`config.mk`:
```
export PLATFORM = asap7
export DESIGN_NAME = control_pipe
export DESIGN_NICKNAME = d
export VERILOG_FILES = /design/src/rtl/control_pipe_pkg.sv /design/src/rtl/control_decode.sv /design/src/rtl/control_pipe.sv
export SDC_FILE = /design/constraint.sdc
export NUM_CORES = 1
export LEC_CHECK = 0
export CORE_MARGIN = 2
export CORE_UTILIZATION = 25
export CORNER = BC
export CTS_CLUSTER_SIZE = 16
export DETAILED_ROUTE_END_ITERATION = 16
export DONT_BUFFER_PORTS = 1
export HOLD_SLACK_MARGIN = 5.0
export PLACE_DENSITY = 0.42
export SETUP_SLACK_MARGIN = 2.0
export SYNTH_ARGS = -nofsm -noshare
export SYNTH_HDL_FRONTEND = slang
export SYNTH_SLANG_ARGS = --single-unit
export TNS_END_PERCENT = 100
```
`constraint.sdc`:
```
# times in ps, capacitances in fF
create_clock -name clk -period 310 [get_ports clk]
set_clock_uncertainty 10 [all_clocks]
set_input_delay 46.5 -clock clk [delete_from_list [all_inputs] [get_ports clk]]
set_output_delay 46.5 -clock clk [all_outputs]
set_load 2 [all_outputs]
```
`src/rtl/control_pipe_pkg.sv`:
```
// control_pipe_pkg -- shared constants and types for the control_pipe slice.
//
// Holds the opcode and funct encodings, the shamt value that every legal
// R-type must carry, the alu_op encodings, and the bit positions of the
// fields inside the packed ctrl word.
//
// Packed ctrl word, LSB first:
//   [0]      mem_we
//   [2:1]    alu_op
//   [3]      mux_wb
//   [4]      mux_mul
//   [5]      mux_alu
//   [6]      rf_we
//   [7]      extend
//   [8]      mult
//   then rd, rt, rs (REG_AW bits each), then zero padding up to CTRL_W.
package control_pipe_pkg;

  localparam logic [5:0] OP_RTYPE = 6'd4;
  localparam logic [5:0] OP_LW    = 6'd5;
  localparam logic [5:0] OP_SW    = 6'd6;

  localparam logic [5:0] FN_ADD = 6'd32;
  localparam logic [5:0] FN_SUB = 6'd34;
  localparam logic [5:0] FN_AND = 6'd36;
  localparam logic [5:0] FN_OR  = 6'd37;
  localparam logic [5:0] FN_MUL = 6'd50;

  localparam logic [4:0] SHAMT_REQ = 5'd10;

  typedef enum logic [1:0] {
    ALU_ADD = 2'b00,
    ALU_SUB = 2'b01,
    ALU_AND = 2'b10,
    ALU_OR  = 2'b11
  } alu_op_e;

  localparam int OFF_MEM_WE  = 0;
  localparam int OFF_ALU_OP  = 1;
  localparam int OFF_MUX_WB  = 3;
  localparam int OFF_MUX_MUL = 4;
  localparam int OFF_MUX_ALU = 5;
  localparam int OFF_RF_WE   = 6;
  localparam int OFF_EXTEND  = 7;
  localparam int OFF_MULT    = 8;
  localparam int OFF_RD      = 9;
  localparam int FLAGS_W     = 9;

  // Register fields sit above rd; their offsets scale with the address width.
  function automatic int off_rt(input int reg_aw);
    return OFF_RD + reg_aw;
  endfunction

  function automatic int off_rs(input int reg_aw);
    return OFF_RD + 2 * reg_aw;
  endfunction

  // Member order mirrors the low FLAGS_W bits of the ctrl word exactly.
  typedef struct packed {
    logic    mult;
    logic    extend;
    logic    rf_we;
    logic    mux_alu;
    logic    mux_mul;
    logic    mux_wb;
    alu_op_e alu_op;
    logic    mem_we;
  } ctrl_flags_t;

endpackage

```
`src/rtl/control_decode.sv`:
```
// control_decode -- purely combinational instruction decoder.
//
// Ports:
//   instr      in   32      instruction word
//   ctrl_word  out  CTRL_W  packed control word (layout in control_pipe_pkg)
//   illegal    out  1       opcode/funct/shamt combination is undefined
//   is_lw      out  1       instruction is a load
//   is_mul     out  1       instruction is a legal MUL
//   uses_rs    out  1       instruction reads rs
//   uses_rt    out  1       instruction reads rt
//   rs, rt     out  REG_AW  source register fields
//
// Illegal instructions keep rs/rt for visibility but clear rd and every
// enable/mux/op field, and report no register reads.
module control_decode
  import control_pipe_pkg::*;
#(
  parameter int CTRL_W = 32,
  parameter int REG_AW = 5
) (
  input  logic [31:0]       instr,
  output logic [CTRL_W-1:0] ctrl_word,
  output logic              illegal,
  output logic              is_lw,
  output logic              is_mul,
  output logic              uses_rs,
  output logic              uses_rt,
  output logic [REG_AW-1:0] rs,
  output logic [REG_AW-1:0] rt
);

  logic [5:0]        opcode;
  logic [4:0]        shamt;
  logic [5:0]        funct;
  logic [REG_AW-1:0] rd;
  ctrl_flags_t       flags;
  logic              r_legal;
  alu_op_e           r_alu_op;

  assign opcode = instr[31:26];
  assign shamt  = instr[10:6];
  assign funct  = instr[5:0];
  assign rs     = REG_AW'(instr[25:21]);
  assign rt     = REG_AW'(instr[20:16]);

  // funct table for R-type; shamt must also match for the instruction to be legal.
  always_comb begin
    r_legal  = (shamt == SHAMT_REQ);
    r_alu_op = ALU_ADD;
    case (funct)
      FN_ADD:  r_alu_op = ALU_ADD;
      FN_SUB:  r_alu_op = ALU_SUB;
      FN_AND:  r_alu_op = ALU_AND;
      FN_OR:   r_alu_op = ALU_OR;
      FN_MUL:  r_alu_op = ALU_OR;
      default: r_legal  = 1'b0;
    endcase
  end

  always_comb begin
    flags   = '0;
    rd      = '0;
    illegal = 1'b0;
    is_lw   = 1'b0;
    is_mul  = 1'b0;
    uses_rs = 1'b0;
    uses_rt = 1'b0;
    case (opcode)
      OP_LW: begin
        flags.extend = 1'b1;
        flags.rf_we  = 1'b1;
        flags.mux_wb = 1'b1;
        rd           = rt;
        is_lw        = 1'b1;
        uses_rs      = 1'b1;
      end
      OP_SW: begin
        flags.extend = 1'b1;
        flags.mux_wb = 1'b1;
        flags.mem_we = 1'b1;
        uses_rs      = 1'b1;
        uses_rt      = 1'b1;
      end
      OP_RTYPE: begin
        if (r_legal) begin
          flags.rf_we   = 1'b1;
          flags.mux_alu = 1'b1;
          flags.alu_op  = r_alu_op;
          rd            = REG_AW'(instr[15:11]);
          uses_rs       = 1'b1;
          uses_rt       = 1'b1;
          if (funct == FN_MUL) begin
            flags.mult    = 1'b1;
            flags.mux_mul = 1'b1;
            is_mul        = 1'b1;
          end
        end else begin
          illegal = 1'b1;
        end
      end
      default: illegal = 1'b1;
    endcase
  end

  assign ctrl_word = CTRL_W'({rs, rt, rd, flags});

endmodule

```
`src/rtl/control_pipe.sv`:
```
// control_pipe -- one-stage decode pipeline with load-use and multiply stalls.
//
// Ports:
//   clk, rst     in   1       clock; synchronous active-high reset
//   instr_valid  in   1       instr carries an instruction
//   instr        in   32      instruction word
//   instr_ready  out  1       instruction accepted when high with instr_valid
//   ctrl_valid   out  1       ctrl holds a decoded instruction
//   ctrl_ready   in   1       downstream consumes ctrl this cycle
//   ctrl         out  CTRL_W  registered packed control word
//   illegal      out  1       instruction in ctrl was undefined
//
// Handshake: a transfer happens on a rising edge where valid and ready are
// both high. Once ctrl_valid is high it, ctrl and illegal hold until a
// cycle with ctrl_ready high; instr_valid/instr are expected to hold until
// instr_ready is seen.
module control_pipe
  import control_pipe_pkg::*;
#(
  parameter int CTRL_W  = 32,
  parameter int REG_AW  = 5,
  parameter int MUL_LAT = 3
) (
  input  logic              clk,
  input  logic              rst,
  input  logic              instr_valid,
  input  logic [31:0]       instr,
  output logic              instr_ready,
  output logic              ctrl_valid,
  input  logic              ctrl_ready,
  output logic [CTRL_W-1:0] ctrl,
  output logic              illegal
);

  localparam int CNT_W = (MUL_LAT > 1) ? $clog2(MUL_LAT) : 1;
  localparam logic [CNT_W-1:0] MUL_LOAD = CNT_W'(MUL_LAT - 1);

  logic [CTRL_W-1:0] dec_ctrl;
  logic              dec_illegal;
  logic              dec_is_lw;
  logic              dec_is_mul;
  logic              dec_uses_rs;
  logic              dec_uses_rt;
  logic [REG_AW-1:0] dec_rs;
  logic [REG_AW-1:0] dec_rt;

  logic [CTRL_W-1:0] ctrl_q;
  logic              illegal_q;
  logic              valid_q;
  logic              lw_q;
  logic [REG_AW-1:0] lw_rd_q;
  logic [CNT_W-1:0]  mul_cnt;

  logic out_free;
  logic hazard;
  logic accept;

  control_decode #(
    .CTRL_W(CTRL_W),
    .REG_AW(REG_AW)
  ) u_decode (
    .instr     (instr),
    .ctrl_word (dec_ctrl),
    .illegal   (dec_illegal),
    .is_lw     (dec_is_lw),
    .is_mul    (dec_is_mul),
    .uses_rs   (dec_uses_rs),
    .uses_rt   (dec_uses_rt),
    .rs        (dec_rs),
    .rt        (dec_rt)
  );

  // The output register can take a new entry when empty or being drained.
  assign out_free = !valid_q || ctrl_ready;

  // A load sitting in the output register whose destination is read by the
  // incoming instruction: its data is not available yet, so hold one cycle.
  assign hazard = valid_q && lw_q && (lw_rd_q != '0) && instr_valid &&
                  ((dec_uses_rs && (dec_rs == lw_rd_q)) ||
                   (dec_uses_rt && (dec_rt == lw_rd_q)));

  assign instr_ready = !rst && out_free && (mul_cnt == '0) && !hazard;
  assign accept      = instr_valid && instr_ready;

  // When the register is free but nothing is accepted (idle or stall) it
  // loads a bubble; that is what produces the single load-use gap.
  always_ff @(posedge clk) begin
    if (rst) begin
      ctrl_q    <= '0;
      illegal_q <= 1'b0;
      valid_q   <= 1'b0;
      lw_q      <= 1'b0;
      lw_rd_q   <= '0;
    end else if (out_free) begin
      valid_q   <= accept;
      ctrl_q    <= accept ? dec_ctrl : '0;
      illegal_q <= accept && dec_illegal;
      lw_q      <= accept && dec_is_lw;
      lw_rd_q   <= accept ? dec_rt : '0;
    end
  end

  // Multiplier occupancy counts down regardless of downstream backpressure.
  always_ff @(posedge clk) begin
    if (rst) begin
      mul_cnt <= '0;
    end else if (accept && dec_is_mul) begin
      mul_cnt <= MUL_LOAD;
    end else if (mul_cnt != '0) begin
      mul_cnt <= mul_cnt - 1'b1;
    end
  end

  assign ctrl_valid = valid_q;
  assign ctrl       = ctrl_q;
  assign illegal    = illegal_q;

endmodule

```
==> key figures, run 1 <==
Status
  • Status: finished, final reports clean

Global routing
  • First-pass GRT wire length: 941 um
  • Vias in the first global route: 1601
  • All-Layer GR Usage: 3.942%
  • Largest net degree at the start of global routing: 19
  • Global route overflow: 0

Finish
  • Layout area overhead: 9.647%
  • # fillers: 456
  • Share of post-route cells with drive strength above 1: 23.92%
  • Nets: 246
  • Multi-input gate area: 12.48 um2
  • FF/Latch Area: 7.873 um2
  • # diodes: 0

STA
  • Fin crit period: 256.7 ps
  • Final setup fails: 0
  • Unrepaired setup endpoints after global routing: false
  • Setup TNS: 0 ps
  • Slew headroom: 74.21%
  • Final Cycle Share: 82.79%
  • Fin. Hold Viols: 0
  • Fmax: 3896 MHz
  • Max Slew Vio Count: 0
  • Actual slew at the worst max-slew pin: 82.53 ps

Drt
  • Routed len/inst: 2.222 um
  • First-pass DRT Iterations: 2
  • Detail Route Antenna Nets: 0
  • DRC viols: 0
  • Routed wire length: 620 um
  • Via-to-Cell Ratio: 5.746
  • Detailed Route Iter0 Violations: 28
  • Vias: 1603

CTS
  • Num Clock Sinks: 27
  • CTS tree: done
  • Root buffer cell: BUFx2
  • PostCTS Resize Cnt: 0
  • CTS Buffer Depth: 2
  • Htree depth: 1
  • Skew-Pair Late Insertion Delay: 39 ps
  • TritonCTS Buffers: 3
  • CTS clk-pin slew, worst paths: 35 ps

Yosys
  • Gate Count Post-Synth: 202
  • FF+latch count, synth: 27
  • Post-Syn Area per Cell: 0.1167 um2
  • YS warnings: 1
  • Cell Area, Synth: 23.58 um2
  • Post-synth cell types: 27
  • Sequential area share after synthesis: 33.40%

Critical path
  • WP data arrival: 200 ps
  • Crit path kind: register to output pin
  • Highest cell delay on the worst timing path: 57 ps
  • Critical Path, Cell by Cell: XNOR2x2, OR5x1, NOR2x1, OAI21x1, AND3x1
  • CP max stage cell: DFFHQNx1
  • Required @ worst endpoint: 254 ps
  • Startpoint Class: register
  • Crit end category: output pin
  • Crit-path max FO: 5

Flow run
  • Max_cap viols: 0

Floorplanning
  • Initial Utilization: 25.96%
  • Num ports: 71
  • Row count: 35
  • Core ar.: 90.83 um2
  • Chip width: 13.71 um
  • Die Y-Extent: 13.71 um
  • Die area: 188.0 um2

Place
  • Hpwl dp: 494.5 um
  • Port Buffers: 0
  • Gp weighted congestion: 0.5155

Pwr
  • P per Cell Area: 8901 mW/mm2
  • Total power draw: 0.2301 mW
  • Peak VDD IR: 1553 uV
  • P_leak: 14.58 nW

Worst hold path
  • Hold Path Class: input pin to register
==> synth_stat cells (all sizes together) <==
cell / instances / area share, %
INV: 37 / 6.9
OAI21: 4 / 2.0
OR4: 1 / 0.49
AND2: 8 / 3.0
AND5: 3 / 2.2
OR2: 1 / 0.37
TIELO: 1 / 0.19
BUF: 20 / 6.6
AO22: 5 / 2.8
DFFHQN: 27 / 33
AO32: 5 / 2.5
XNOR2: 10 / 6.8
OR5: 2 / 0.99
OA21: 4 / 1.7
NOR2: 10 / 4.0
AO21: 3 / 1.2
AND3: 7 / 2.6
AOI21: 16 / 7.9
NAND2: 18 / 6.7
OR3: 17 / 6.3
AND4: 3 / 1.4
==> cell usage in the layout, fill, tap and decap left out <==
master	synthesis	final
AND2x2	8	8
AND3x1	7	7
AND4x1	1	1
AND4x2	2	2
AND5x1	2	2
AND5x2	1	1
AO21x1	1	1
AO21x2	2	2
AO22x1	5	5
AO32x1	5	5
AOI21x1	16	16
BUFx2	17	18
BUFx3	2	2
DFFHQNx1	27	27
INVx1	37	37
NAND2x1	18	18
NOR2x1	9	9
NOR2x2	1	1
OA21x2	4	4
OAI21x1	4	4
OR2x2	1	1
OR3x1	17	17
OR4x2	1	1
OR5x1	2	2
TIELOx1	1	8
XNOR2x2	10	10
==> power by group <==
group	leakage, nW	switching [mW]	internal [mW]
logic	9.96	0.0205	0.0156
registers	4.44	0.00209	0.133
clock network	0.174	0.0415	0.0174
total	14.6	0.0641	0.166
==> layer usage <==
layer	share of wire, %	global-route usage, %	wire, um
M2	40	8.154	245
M3	40	6.790	248
M4	13	2.636	82
M5	6.9	1.918	43
M6	0	0	0
M7	0	0	0
==> logic make-up after synthesis <==
family / share of synthesized area [%]
AO/OA/AOI/OAI: 18.12
XOR/XNOR: 6.803
other: 0.1855
AND/OR/NAND/NOR: 28.01
flip-flops: 33.40
buffers and inverters: 13.48
==> stage by stage <==
step	hold slack (ps)	cell area (um2)	std cells	setup WS, ps	util (%)
2_1_floorplan	29.51	23.88	209	85.15	-
3_3_place_gp	31.60	24.54	261	55.92	27.01
3_5_place_dp	31.29	24.54	261	52.62	27.01
4_1_cts	9.867	25.85	279	50.82	28.46
5_1_grt	9.858	25.85	279	43.32	28.46
6_report	10.95	25.85	279	53.35	28.46
==> cell type report <==
| type | count | area share (%) |
|---|---|---|
| well taps | 70 | 7.896 |
| clock buffers | 4 | 1.128 |
| flip-flops and latches | 27 | 30.46 |
| multi-input cells | 117 | 48.28 |
| tie cells | 8 | 1.354 |
| inverters | 37 | 6.261 |
| repair buffers | 16 | 4.625 |
==> path summary, 6_finish.rpt <==
kind	from	endpoint	slack (ps)	depth (start not counted)
setup / recovery	ctrl[18]	instr_ready	53	5
setup reg to reg	ctrl[18]	ctrl[7]	62	8
hold reg to reg	mul_cnt[0]	mul_cnt[0]	34	1
hold / removal	instr[25]	ctrl[23]	11	3
==> timing repair <==
action | in CTS | in global routing
endpoints found under the hold margin | 16 | 0
setup buffers | 0 | 0
hold buffers | 14 | 0
==> worst max-delay path, delay by kind of cell, from the launching register on <==
kind                      cells  cell delay, ps
AOI/OAI and AO/OA             1              10
xor gates and xnor gates      1              30
DFF                           1              57
and+or+nand+nor               3              63
==> flip-flops by register name, summed over array words and instances, names as in the netlist <==
| name | count |
|---|---|
| mul_cnt | 2 |
| ctrl | 18 |
| illegal | 1 |
| lw_q | 1 |
| lw_rd_q | 4 |
| ctrl_valid | 1 |
(Power assumes the default switching activity.)
==> run 2: changes to the inputs <==
Clock period 310 ps to 250 ps, I/O delays scaled along.
==> key figures, run 2 (synthesis results as in run 1) <==
Finish
  • Layout area overhead: 16.20%
  • Nets: 262
  • Most frequent cells in the layout: 37 x INVx1, 28 x BUFx2, 22 x DFFHQNx1, 18 x NAND2x1, 17 x OR3x1
  • Largest register FFs: 18
  • # diodes: 0
  • Share of post-route cells with drive strength above 1: 32.00%
  • Most common cell after layout, fill and taps aside: INVx1

Drt
  • Routed len/inst: 2.176 um
  • First-pass DRT Iterations: 2
  • Via-to-Cell Ratio: 5.837
  • Routed wire length: 642 um
  • Detail Route Antenna Nets: 0
  • Vias: 1722
  • Detailed Route Iter0 Violations: 43
  • DRC viols: 0

Place
  • Hpwl dp: 504.3 um
  • Port Buffers: 0
  • Gp weighted congestion: 0.5289

Global routing
  • Global route overflow: 0
  • First-pass GRT wire length: 951 um
  • All-Layer GR Usage: 4.004%
  • Largest net degree at the start of global routing: 18
  • Vias in the first global route: 1681

STA
  • Final Cycle Share: 97.81%
  • Max Slew Vio Count: 0
  • Final hold slack: 8.466 ps
  • Setup TNS: 0 ps
  • Fin. Hold Viols: 0
  • Actual slew at the worst max-slew pin: 91.06 ps
  • Final setup fails: 0
  • Slew headroom: 71.54%
  • Unrepaired setup endpoints after global routing: true
  • Fmax: 4090 MHz
  • Fin crit period: 244.5 ps

Critical path
  • Worst reg2reg startpoint: lw_rd_q[0]
  • Crit end category: output pin
  • Startpoint Class: register
  • Required @ worst endpoint: 203 ps
  • Reg2Reg Setup Slack: 13 ps
  • Crit path kind: register to output pin
  • Crit-path max FO: 5
  • Critical R2R Capture: ctrl[6]
  • Worst Reg2Reg Path Length in Cells: 9
  • WP data arrival: 197 ps

Pwr
  • Logic pwr share: 15.9%
  • P per Cell Area: 11540 mW/mm2
  • Clk network pwr share: 30.9%
  • Peak VDD IR: 2620 uV
  • Sequential power share: 53.3%
  • P_leak: 16.29 nW
  • Internal: 0.2328 mW
  • Switch Pwr: 0.08344 mW
  • Total power draw: 0.3162 mW
  • Sw Ratio: 26.39%

Worst hold path
  • Hold Path Class: input pin to register
  • WHS Path Cells: 3
  • Min-Delay Endpoint: mul_cnt[1]
  • Worst hold path startpoint: rst

CTS
  • Skew-Pair Late Insertion Delay: 40 ps
  • CTS Buffer Depth: 2
  • TritonCTS Buffers: 3
  • Root buffer cell: BUFx2
  • CTS tree: done
  • Htree depth: 1
  • CTS clk-pin slew, worst paths: 36 ps
  • Num Clock Sinks: 27

Floorplanning
  • Chip width: 13.71 um
  • Die Y-Extent: 13.71 um
  • Core ar.: 90.83 um2
  • Initial Utilization: 25.96%
  • Die area: 188.0 um2
  • Num ports: 71
  • Row count: 35

Flow run
  • Max_cap viols: 0

Status
  • Status: finished, final reports clean
==> run 2: cell types whose count changed in the layout (fill, tap and decap cells not counted), sizes merged <==
cell  delta
BUF     +16
==> run 2: repair_timing <==
| action | CTS | global route |
|---|---|---|
| endpoints found under the hold margin | 18 | 1 |
| resized for setup | 4 | 4 |
| setup buffers | 0 | 2 |
| endpoints found under the setup margin | 1 | 6 |
| hold buffers | 24 | 1 |
==> run 2: through the flow <==
step	utilization (%)	area, um2	std cells	setup slack, ps
final	30.16	27.40	295	5.479
after CTS	29.79	27.06	292	2.427
after global routing	30.16	27.40	295	-1.926
after detailed placement	27.30	24.80	264	20.74
after global placement	27.30	24.80	264	21.76
after floorplan	-	23.88	209	25.92
==> run 2: cell type report <==
class	count	area [um2]
tie cells	8	0.3499
well taps	70	2.041
repair buffers	32	2.493
fillers	475	63.44
multi-input cells	117	12.50
clock buffers	4	0.4520
inverters	37	1.618
flip-flops and latches	27	7.946
==> run 2: worst max-delay path by stage <==
stage / start / endpoint / depth (start not counted)
2_1_floorplan: lw_rd_q[1] / mul_cnt[1] / 8
4_1_cts: lw_rd_q[2] / instr_ready / 5
3_5_place_dp: lw_rd_q[2] / ctrl[21] / 8
3_3_place_gp: lw_rd_q[2] / ctrl[21] / 8
6_report: lw_rd_q[1] / instr_ready / 5
5_1_grt: lw_rd_q[1] / instr_ready / 5
==> run 2: critical path: stages (launching register included) <==
cell and delay, ps:
DFFHQNx2 54, XNOR2x2 28, OR5x1 34, NOR2x1 11, OAI21x1 11, AND3x2 18
==> run 2: metal layers <==
metal | GRT usage (%) | up-vias | share of wire, % | wire length [um]
M2 | 8.338 | 894 | 40 | 258
M7 | 0 | - | 0 | 0
M6 | 0 | 0 | 0 | 0
M5 | 2.129 | 0 | 7.6 | 49
M1 | - | 684 | - | -
M4 | 2.678 | 36 | 13 | 81
M3 | 6.727 | 108 | 39 | 252
==> run 2: power groups by stage <==
| stage | Clock [mW] | Sequential [mW] | Combinational [mW] |
|---|---|---|---|
| global route | 0.103 | 0.169 | 0.0531 |
| finish | 0.0976 | 0.168 | 0.0502 |
| floorplan | 0 | 0.173 | 0.0423 |
| global placement | 0 | 0.174 | 0.0359 |
| detailed placement | 0 | 0.174 | 0.0358 |
| CTS | 0.0991 | 0.168 | 0.0487 |
